File: src/rtl/demux_1_8_v_behavior_if.sv
// Bus bundle for the registered 1-to-8 demultiplexer: data bit and select in,
// decoded line bus and select-error flag out.
interface demux_1_8_v_behavior_if;
  logic       i_a;
  logic [7:0] i_sel_code;
  logic [7:0] o_code;
  logic       o_sel_err;

  modport master (
    output i_a,
    output i_sel_code,
    input  o_code,
    input  o_sel_err
  );

  modport slave (
    input  i_a,
    input  i_sel_code,
    output o_code,
    output o_sel_err
  );
endinterface

File: src/rtl/demux_1_8_v_behavior.sv
// Registered 1-to-8 demux: i_a lands on line i_sel_code[2:0], every other line is low.
// Define DEMUX_SEL_CHECK_EN to flag non-zero reserved select bits and blank the bus.

module demux_1_8_v_behavior_lane #(
  parameter int IDX = 0
) (
  input  logic       a,
  input  logic [2:0] idx,
  input  logic       blank,
  output logic       d
);
  assign d = a & ~blank & (idx == IDX[2:0]);
endmodule

module demux_1_8_v_behavior (
  input  logic                        i_clk,
  input  logic                        i_rst,
  demux_1_8_v_behavior_if.slave       bus
);
  localparam int NUM_LANES = 8;

  logic [2:0]           idx;
  logic                 sel_err_nxt;
  logic [NUM_LANES-1:0] code_nxt;

  assign idx = bus.i_sel_code[2:0];

`ifdef DEMUX_SEL_CHECK_EN
  assign sel_err_nxt = |bus.i_sel_code[7:3];
`else
  // Reserved bits are ignored; keep them referenced so they read as intentionally unused.
  logic unused_rsvd;
  assign unused_rsvd = ^bus.i_sel_code[7:3];
  assign sel_err_nxt = 1'b0;
`endif

  for (genvar g = 0; g < NUM_LANES; g++) begin : g_lane
    demux_1_8_v_behavior_lane #(.IDX(g)) u_lane (
      .a     (bus.i_a),
      .idx   (idx),
      .blank (sel_err_nxt),
      .d     (code_nxt[g])
    );
  end

  always_ff @(posedge i_clk) begin
    if (i_rst) begin
      bus.o_code    <= '0;
      bus.o_sel_err <= 1'b0;
    end else begin
      bus.o_code    <= code_nxt;
      bus.o_sel_err <= sel_err_nxt;
    end
  end
endmodule

File: src/flat_wrapper.sv
// flat-port wrapper written by rule: the top's interface ports become plain ports
module demux_1_8_v_behavior_flat 
  (i_clk, i_rst, bus_i_a, bus_i_sel_code, bus_o_code, bus_o_sel_err);
  demux_1_8_v_behavior_if bus_i ();
  input  logic i_clk;
  input  logic i_rst;
  input wire logic [$bits(bus_i.i_a)-1:0] bus_i_a;
  input wire logic [$bits(bus_i.i_sel_code)-1:0] bus_i_sel_code;
  output wire logic [$bits(bus_i.o_code)-1:0] bus_o_code;
  output wire logic [$bits(bus_i.o_sel_err)-1:0] bus_o_sel_err;
  assign bus_i.i_a = bus_i_a;
  assign bus_i.i_sel_code = bus_i_sel_code;
  assign bus_o_code = bus_i.o_code;
  assign bus_o_sel_err = bus_i.o_sel_err;
  demux_1_8_v_behavior u_core (.i_clk(i_clk), .i_rst(i_rst), .bus(bus_i));
endmodule
File: config.mk
export PLATFORM = asap7
export DESIGN_NAME = demux_1_8_v_behavior_flat
export DESIGN_NICKNAME = d
export VERILOG_FILES = /design/src/rtl/demux_1_8_v_behavior_if.sv /design/src/rtl/demux_1_8_v_behavior.sv /design/src/flat_wrapper.sv
export SDC_FILE = /design/constraint.sdc
export NUM_CORES = 1
export LEC_CHECK = 0
export BUFFER_PORTS_ARGS = -buffer_cell BUFx4_ASAP7_75t_R
export CAP_MARGIN = 20
export CELL_PAD_IN_SITES_DETAIL_PLACEMENT = 0
export CELL_PAD_IN_SITES_GLOBAL_PLACEMENT = 1
export CORE_MARGIN = 1.2
export CORE_UTILIZATION = 35
export CORNER = TC
export DETAILED_ROUTE_END_ITERATION = 7
export GPL_TIMING_DRIVEN = 0
export HOLD_SLACK_MARGIN = 10.0
export PLACE_DENSITY = 0.77
export SYNTH_ARGS = -nofsm -noshare
export SYNTH_HDL_FRONTEND = slang
export SYNTH_HIERARCHICAL = 1
export SYNTH_MINIMUM_KEEP_SIZE = 0
export SYNTH_SLANG_ARGS = --single-unit
File: constraint.sdc
# times in ps, capacitances in fF
create_clock -name i_clk -period 240 [get_ports i_clk]
set_clock_uncertainty 10 [all_clocks]
set_input_delay 12 -clock i_clk [delete_from_list [all_inputs] [get_ports i_clk]]
set_output_delay 12 -clock i_clk [all_outputs]
set_load 2 [all_outputs]
Word-level counts from Yosys, hierarchy flattened
Cells that the tools add are included.
{"block": "word_totals", "regBits": 8, "latch_bits": 0, "ramBits": 0, "rom_bits": 0, "input_bits": 11, "output_inout_bits": 9, "n_memories": 0}
{"block": "classes", "n_addsub": 0, "n_mul": 0, "div": 0, "magnitude_cmp": 0, "n_eq_ne": 7, "n_shift": 0, "muxes": 0, "bitwise_logic": 8, "n_reduce_logical": 1}
{"op": "3-bit equality test, second input constant", "n": 4}
{"op": "1-bit AND", "n": 8}
{"op": "3-bit by 2-bit equality test with 1-bit output, second input constant", "n": 2}
{"op": "3-bit by 1-bit equality test with 1-bit output, second input constant", "n": 1}
{"op": "3-bit logical NOT", "n": 1}

Logic depth before layout (Yosys ltp)
Gate-level depths: netlist of run 1.
{"block": "logic_depth", "ltp_word": 2, "depth_mapped": 3, "mapped_depth_nobuf": 3}

Modules after synthesis
Netlist of run 1, hierarchy kept.
{"module": "demux_1_8_v_behavior", "instances": 1, "cells_each": 27, "area_per_inst_um2": 3.587}
{"module": "demux_1_8_v_behavior_lane (u_core.g_lane[3].u_lane ...)", "instances": 3, "cells_each": 3, "area_per_inst_um2": 0.394}
{"module": "demux_1_8_v_behavior_lane (u_core.g_lane[1].u_lane ...)", "instances": 3, "cells_each": 3, "area_per_inst_um2": 0.248}
{"module": "demux_1_8_v_behavior_lane (u_core.g_lane[7].u_lane)", "instances": 1, "cells_each": 2, "area_per_inst_um2": 0.350}
{"module": "demux_1_8_v_behavior_lane (u_core.g_lane[0].u_lane)", "instances": 1, "cells_each": 4, "area_per_inst_um2": 0.292}

Worst setup path after synthesis of run 1
Ideal clock, no wire load.
{"block": "synth_path", "path_type": "in2reg", "startpoint": "input bus_i_sel_code[1]", "endpoint": "register u_core/bus.o_code[0] (netlist name)", "setup_ps": 16.7, "t_arrival_ps": 72.6, "slack_ps": 140.6, "cell_stages": 3, "path_buffers": 0, "cell_sequence": "NOR2x1 AND4x2 AND2x2"}
{"block": "synth_via", "elab_chain_len": 2}
{"element": "start: declaration", "line": "flat_wrapper.sv:8", "rtl": "input wire logic [$bits(bus_i.i_sel_code)-1:0] bus_i_sel_code;"}
{"element": "3-bit logical NOT", "line": "demux_1_8_v_behavior.sv:12", "rtl": "assign d = a & ~blank & (idx == IDX[2:0]);"}
{"element": "1-bit AND", "line": "demux_1_8_v_behavior.sv:12"}
{"element": "net u_core.code_nxt[0]", "line": "demux_1_8_v_behavior.sv:24", "rtl": "logic [NUM_LANES-1:0] code_nxt;"}
The timed path passes the listed nets, and every way through them passes these cells.
A chain may end at the register's enable or synchronous reset.

Final worst setup path of run 1
{"block": "layout_path", "startpoint": "register u_core/bus.o_code[5] (netlist name)", "endpoint": "output bus_o_code[5]"}
{"element": "end: declaration", "line": "flat_wrapper.sv:9", "rtl": "output wire logic [$bits(bus_i.o_code)-1:0] bus_o_code;"}
No word-level cell between the ends.

==> impl_metrics.tcl, run 1 <==
set metrics [dict create \
    outcome "completed" \
    synth-seq-area-share 0.3791 \
    clock-sinks 8 \
    max_slew_margin 0.9246 \
    port_buffers 13 \
    drv_slew 0 \
    finalInstanceArea_um2 8.938 \
    start_kind "flip-flop" \
    worst_slew_pin_slew_ps 24.11 \
    p_leak_nw 8.043 \
    rows 14 \
    final.setup.tns_ps 0 \
    p_clk_frac 0.318 \
    p_sw_frac 0.2417 \
    period_share 0.5979 \
    coreArea_um2 15.51 \
    synth_warnings 41 \
    post-cts-setup-buffers 0 \
    largest_reg_flops 8 \
    final_common_cell "INVx1" \
    initial_core_util 0.3966 \
    gp_congestion 0.4527 \
    ant_nets 0 \
    grt_use_total 0.02604 \
    drive_gt1_frac 0.5132 \
    h-tree-depth 1 \
    grt_overflow_total 0 \
    p_int_w 0.00005817 \
    regMostFlops "u_core/bus.o_code" \
    switchingPower_w 0.00001855 \
    drtIter0Drc 0 \
    cts.hold.buffers_added 1 \
    cts_tree "done" \
    diodes 0 \
    ys_types 10 \
    grt_setup_unrepaired "false" \
    cts_root_buf "BUFx2" \
    final_core_util 0.5761 \
    yosys_register_bits 8 \
    power_density_nw_per_um2 8584 \
    reg.largest.list "u_core/bus.o_code (8)" \
    comb_power_share 0.155 \
    grt_max_degree 9 \
    drt-total-wl_um 74 \
    synth.avg_cell_area_um2 0.1206 \
    dp_hpwl_um 66.80 \
    num_vias 382 \
    wl_m4_um 7 \
    final_cell_mix "16 x INVx1, 13 x BUFx4, 9 x TIELOx1, 8 x AND2x2, 8 x DFFHQNx1" \
    holdCritPathClass "in -> reg" \
    fp.dieH_um 6.592 \
    place_inst 100 \
    syn-instance-count 51 \
    syn2layout_area_growth_pct 45.25 \
    firstDrtPassIters 1 \
    nNetsFinal 89 \
    setup_violations 0 \
    grt_pass1_wl_um 129 \
    viasPerCell 3.673 \
    layout_min_cycle_time_ps 143.5 \
    num_io_pins 20 \
    max_freq_ghz 6.968 \
    cap_violations 0 \
    place_area_um2 8.646 \
    die_area_um2 43.45 \
    clock_path_buffers 2 \
    die_w_um 6.592 \
    wire_per_inst_um 0.7115 \
    critPathArrivalTime_ps 122 \
    whs_ps 14.95 \
    wl_m3_um 28 \
    worstPathRequired_ps 218 \
    instances_no_fill 104 \
    cts_resized 0 \
    clkTransAtPathRegs_ps 14 \
    report.final.hold_viol_count 0 \
    cp_max_fo 1 \
    wl_m2_um 28 \
    ir_drop_mv 1.786 \
    worstSetupPathType "reg -> out" \
    seqPwrFrac 0.527 \
    drc 0 \
    highest_layer "M5" \
    syn_area_um2 6.153 \
    endpoint_kind "output pin" \
    grt_pass1_vias 385 \
    numCtsBuffers 3 \
]
-- power groups by stage --
stage	sequential [W]	clock, W	combinational (W)
final	0.0000404	0.0000244	0.0000119
after global routing	0.0000404	0.0000260	0.0000128
after CTS	0.0000404	0.0000246	0.0000120
after detailed placement	0.0000415	0	0.0000117
after global placement	0.0000415	0	0.0000117
after floorplan	0.0000415	0	0.00000584
-- cells by family after synthesis --
kind of cell / count (synthesis) / share of synthesized area
DFF: 8 / 0.3791
and+or+nand+nor: 20 / 0.4360
other: 1 / 0.007109
buffers and inverters: 22 / 0.1777
-- cell type report --
class / instances / area (um^2)
Sequential cell: 8 / 2.333
Tie cell: 9 / 0.3937
Timing Repair Buffer: 14 / 1.400
Inverter: 21 / 1.021
Buffer: 1 / 0.07290
Tap cell: 28 / 0.8165
Fill cell: 102 / 6.576
Clock buffer: 3 / 0.2187
Multi-Input combinational cell: 20 / 2.683
-- routing by layer --
layer | up-vias | global-route usage
M6 | 0 | 0
M5 | 0 | 0.04162
M7 | - | 0
M3 | 18 | 0.04270
M4 | 11 | 0.006924
M1 | 192 | -
M2 | 161 | 0.04091
-- synthesized netlist by cell type, drive strengths merged --
| master | count | share of area |
|---|---|---|
| NOR2 | 4 | 0.057 |
| AND5 | 4 | 0.19 |
| INV | 21 | 0.17 |
| AND2 | 8 | 0.11 |
| TIELO | 1 | 0.0071 |
| AND4 | 4 | 0.076 |
| DFFHQN | 8 | 0.38 |
| BUF | 1 | 0.012 |
-- metrics by stage --
stage	total power, W	setup slack [ps]
finish	0.00007672	96.49
floorplan	0.00004737	140.6
global route	0.00007915	90.54
detailed placement	0.00005326	101.3
CTS	0.00007702	95.24
global placement	0.00005319	102.3
-- path summary, 6_finish.rpt --
kind | from | end | slack (ps) | cells after the start
min | i_rst | u_core/bus.o_code[6] | 15 | 4
max | u_core/bus.o_code[5] | bus_o_code[5] | 96 | 2
-- critical path, cell delays in order (launching register included) --
cell and delay (ps):
DFFHQNx1 49, INVx1 9, BUFx4 26
Note: power is estimated with default switching activity, not from simulation.
==> run 2: changes to the inputs <==
--- a/config.mk
+++ b/config.mk
@@ -10,12 +10,12 @@
 export CELL_PAD_IN_SITES_DETAIL_PLACEMENT = 0
 export CELL_PAD_IN_SITES_GLOBAL_PLACEMENT = 1
 export CORE_MARGIN = 1.2
-export CORE_UTILIZATION = 35
+export CORE_UTILIZATION = 31
 export CORNER = TC
 export DETAILED_ROUTE_END_ITERATION = 7
 export GPL_TIMING_DRIVEN = 0
 export HOLD_SLACK_MARGIN = 10.0
-export PLACE_DENSITY = 0.77
+export PLACE_DENSITY = 0.73
 export SYNTH_ARGS = -nofsm -noshare
 export SYNTH_HDL_FRONTEND = slang
 export SYNTH_HIERARCHICAL = 1
==> constraint.sdc (replaced) <==
# times in ps, capacitances in fF
create_clock -name i_clk -period 120 [get_ports i_clk]
set_clock_uncertainty 10 [all_clocks]
set_input_delay 6 -clock i_clk [delete_from_list [all_inputs] [get_ports i_clk]]
set_output_delay 6 -clock i_clk [all_outputs]
set_load 2 [all_outputs]
==> impl_metrics.tcl, run 2 (same netlist as run 1, synthesis figures left out) <==
set metrics [dict create \
    num_io_pins 20 \
    final_common_cell "INVx1" \
    rows 15 \
    numCtsBuffers 3 \
    grt_pass1_wl_um 149 \
    start_kind "flip-flop" \
    die_w_um 6.855 \
    largest_reg_flops 8 \
    violations "negative setup slack" \
    worstPathRequired_ps 104 \
    final_cell_mix "16 x INVx1, 9 x TIELOx1" \
    max_freq_ghz 7.565 \
    dp_hpwl_um 69 \
    clkTransAtPathRegs_ps 14 \
    period_share 1.102 \
    gp_congestion 0.4477 \
    post-cts-setup-buffers 0 \
    instances_no_fill 109 \
    cap_violations 0 \
    final_core_util 0.5267 \
    grt_use_total 0.02552 \
    ant_nets 0 \
    endpoint_kind "output pin" \
    initial_core_util 0.3473 \
    die_area_um2 46.99 \
    worst_slew_pin_slew_ps 24.43 \
    ir_drop_mv 3.959 \
    place_inst 102 \
    fp.dieH_um 6.855 \
    clock_path_buffers 2 \
    drc 0 \
    power_density_nw_per_um2 16620 \
    fin_ws_ps -12.18 \
    port_buffers 13 \
    max_slew_margin 0.9237 \
    drive_gt1_frac 0.5316 \
    num_vias 383 \
    cp-startpoint "u_core/bus.o_code[4]" \
    drt-total-wl_um 78 \
    regMostFlops "u_core/bus.o_code" \
    firstDrtPassIters 2 \
    p_leak_nw 8.523 \
    syn2layout_area_growth_pct 51.65 \
    drv_slew 0 \
    h-tree-depth 1 \
    grt_pass1_vias 356 \
    reg.largest.list "u_core/bus.o_code (8)" \
    drtIter0Drc 1 \
    diodes 0 \
    cts_tree "done" \
    viasPerCell 3.514 \
    min_from "bus_i_sel_code[0]" \
    setup_violations 8 \
    nNetsFinal 92 \
    worstSetupPathType "reg -> out" \
    final.setup.tns_ps -90.92 \
    layout_min_cycle_time_ps 132.2 \
    report.final.hold_viol_count 0 \
    wire_per_inst_um 0.7156 \
    cp_max_fo 1 \
    grt_setup_unrepaired "true" \
    cts_root_buf "BUFx2" \
    holdCritPathClass "in -> reg" \
    critPathArrivalTime_ps 116 \
    grt_max_degree 9 \
    final.fill_count 97 \
    outcome "complete, but fails checks" \
    grt_overflow_total 0 \
    clock-sinks 8 \
    coreArea_um2 17.71 \
]
run 2: cell count changes in the layout (fill, tap and decap cells not counted):
cell    before  now
BUFx4       13    5
BUFx4f       0    8
BUFx2        5    8
run 2: final cells by class:
cell class	instances	area [um^2]	area share
Inverter	21	1.021	0.1094
Clock buffer	3	0.2187	0.02344
Buffer	1	0.07290	0.007813
Timing Repair Buffer	17	1.735	0.1859
Sequential cell	8	2.333	0.2500
Tap cell	30	0.8748	0.09375
Multi-Input combinational cell	20	2.683	0.2875
Tie cell	9	0.3937	0.04219
run 2: path summary, 6_finish.rpt:
path / to / slack (ps) / cells after the start
hold / removal: u_core/bus.o_code[1] / 11 / 3
setup / recovery: bus_o_code[4] / -12 / 2
run 2: power by group:
group	internal (W)	switching, W	total [W]
Clock	0.0000254	0.0000230	0.0000484
Sequential	0.0000806	0.000000196	0.0000808
Combinational	0.0000116	0.0000142	0.0000258
Total	0.000118	0.0000374	0.000155
run 2: what timing repair did:
| item | 4_1_cts | 5_1_grt |
|---|---|---|
| endpoints found under the hold margin | 8 | 2 |
| resized for setup | 8 | 0 |
| hold buffers | 3 | 1 |
| setup endpoints to repair | 8 | 8 |
run 2: metrics by stage:
stage	hold slack [ps]	total power [W]	setup WS (ps)	area (um^2)
after detailed placement	34.50	0.0001066	-13.39	8.704
after CTS	10.26	0.0001555	-12.78	9.258
after global routing	10.12	0.0001621	-18.66	9.331
after floorplan	7.942	0.00009474	26.64	6.503
after global placement	34.29	0.0001064	-12.42	8.704
final	11.18	0.0001550	-12.18	9.331
run 2: layer usage:
layer / wire, um / GRT usage
M6: 0 / 0
M7: 0 / 0
M5: 6 / 0.02458
M3: 29 / 0.03871
M4: 7 / 0.01798
M2: 35 / 0.04748
run 2: worst max-delay path, cell delays in order, from the launching register on:
cell      delay (ps)
DFFHQNx1          50
INVx1             11
BUFx4f            19
==> run 3: changes to the inputs <==
--- a/config.mk
+++ b/config.mk
@@ -5,17 +5,17 @@
 export SDC_FILE = /design/constraint.sdc
 export NUM_CORES = 1
 export LEC_CHECK = 0
-export BUFFER_PORTS_ARGS = -buffer_cell BUFx4_ASAP7_75t_R
 export CAP_MARGIN = 20
 export CELL_PAD_IN_SITES_DETAIL_PLACEMENT = 0
 export CELL_PAD_IN_SITES_GLOBAL_PLACEMENT = 1
 export CORE_MARGIN = 1.2
-export CORE_UTILIZATION = 31
+export CORE_UTILIZATION = 35
 export CORNER = TC
 export DETAILED_ROUTE_END_ITERATION = 7
+export DONT_BUFFER_PORTS = 1
 export GPL_TIMING_DRIVEN = 0
 export HOLD_SLACK_MARGIN = 10.0
-export PLACE_DENSITY = 0.73
+export PLACE_DENSITY = 0.66
 export SYNTH_ARGS = -nofsm -noshare
 export SYNTH_HDL_FRONTEND = slang
 export SYNTH_HIERARCHICAL = 1
==> impl_metrics.tcl, run 3 (same netlist as run 1, synthesis figures left out) <==
set metrics [dict create \
    final_core_util 0.5592 \
    critPathSlowestCell "DFFHQNx1" \
    num_io_pins 20 \
    reg.largest.list "u_core/bus.o_code (8)" \
    holdCritPathClass "in -> reg" \
    cts_tree "done" \
    grt_use_total 0.03255 \
    place_area_um2 7.319 \
    max_slew_margin 0.8771 \
    seqPwrFrac 0.532 \
    cp_top_family "flip-flops" \
    clock_path_buffers 2 \
    wl_m3_um 36 \
    grt_pass1_wl_um 167 \
    port_buffers 0 \
    nNetsFinal 90 \
    clock-sinks 8 \
    grt_overflow_total 0 \
    grt_max_degree 9 \
    comb_power_share 0.149 \
    crit_buf_inv 1 \
    diodes 0 \
    worstSetupPathType "reg -> out" \
    cp_max_fo 1 \
    gp_congestion 0.4599 \
    p_leak_nw 7.161 \
    worstPathRequired_ps 104 \
    drv_slew 0 \
    start_kind "flip-flop" \
    highest_layer "M5" \
    numCtsBuffers 3 \
    max_freq_ghz 8.455 \
    final_common_cell "BUFx2" \
    final.fill_count 89 \
    wire_per_inst_um 0.8667 \
    p_clk_frac 0.320 \
    h-tree-depth 1 \
    multi_input_area_um2 2.683 \
    drc 0 \
    report.final.hold_viol_count 0 \
    drt-total-wl_um 91 \
    rows 14 \
    final_cell_mix "19 x BUFx2, 13 x INVx1, 9 x TIELOx1, 8 x AND2x2, 8 x DFFHQNx1" \
    drive_gt1_frac 0.5584 \
    coreArea_um2 15.51 \
    regMostFlops "u_core/bus.o_code" \
    endpoint_kind "output pin" \
    critical_path.max_stage_delay_ps 48 \
    outcome "completed" \
    drtIter0Drc 1 \
    post-cts-setup-buffers 0 \
    p_int_w 0.0001152 \
    die_w_um 6.592 \
    clkTransAtPathRegs_ps 14 \
    die_area_um2 43.45 \
    final.setup.tns_ps 0 \
    fp.dieH_um 6.592 \
    firstDrtPassIters 2 \
    layout_min_cycle_time_ps 118.3 \
    wl_m2_um 35 \
    syn2layout_area_growth_pct 40.99 \
    power_density_nw_per_um2 17530 \
    cap_violations 0 \
    ant_nets 0 \
    register_area_um2 2.333 \
    wl_m4_um 12 \
    period_share 0.9856 \
    cts_root_buf "BUFx2" \
    num_vias 400 \
    viasPerCell 3.810 \
    setup_violations 0 \
    largest_reg_flops 8 \
    finalInstanceArea_um2 8.675 \
    path_cells "INVx1" \
    grt_pass1_vias 407 \
    critPathArrivalTime_ps 102 \
    worst_slew_pin_slew_ps 39.31 \
    initial_core_util 0.3966 \
    dp_hpwl_um 66.90 \
    ir_drop_mv 3.609 \
    p_sw_frac 0.2427 \
    switchingPower_w 0.00003692 \
    grt_setup_unrepaired "true" \
]
[run 3: power groups by stage]
stage | combinational [W] | clock (W) | sequential (W)
6_report | 0.0000226 | 0.0000486 | 0.0000809
3_5_place_dp | 0.0000121 | 0 | 0.0000831
2_1_floorplan | 0.0000117 | 0 | 0.0000831
3_3_place_gp | 0.0000120 | 0 | 0.0000831
5_1_grt | 0.0000245 | 0.0000536 | 0.0000807
4_1_cts | 0.0000226 | 0.0000487 | 0.0000808
[run 3: layer usage]
layer | up-vias | global-route usage
M1 | 193 | -
M2 | 178 | 0.05918
M3 | 21 | 0.05468
M4 | 8 | 0.01385
M5 | 0 | 0.03553
M6 | 0 | 0
M7 | - | 0
[run 3: worst paths after layout]
check,from,to,cells past startpoint
setup / recovery,u_core/bus.o_code[3],bus_o_code[3],1
hold / removal,bus_i_sel_code[2],u_core/bus.o_code[0],4
[run 3: layout make-up]
| class | instances | share of cell area |
|---|---|---|
| Tie cell | 9 | 0.04538 |
| Inverter | 21 | 0.1227 |
| Clock buffer | 3 | 0.02521 |
| Tap cell | 28 | 0.09412 |
| Buffer | 1 | 0.008403 |
| Sequential cell | 8 | 0.2689 |
| Timing Repair Buffer | 15 | 0.1261 |
| Multi-Input combinational cell | 20 | 0.3092 |
[run 3: timing repair]
action                                  in CTS  in global routing
hold buffers                                15                  0
endpoints found under the setup margin       0                  8
endpoints found under the hold margin        8                  0
gates resized for setup                      0                  3
[run 3: per-stage QoR]
stage	setup slack, ps	hold slack (ps)	cells	power (W)
2_1_floorplan	26.64	7.942	59	0.00009474
5_1_grt	-3.404	11.68	105	0.0001588
3_5_place_dp	22.93	9.453	87	0.00009521
4_1_cts	1.341	11.95	105	0.0001521
6_report	1.732	11.25	105	0.0001521
3_3_place_gp	23.77	9.243	87	0.00009504
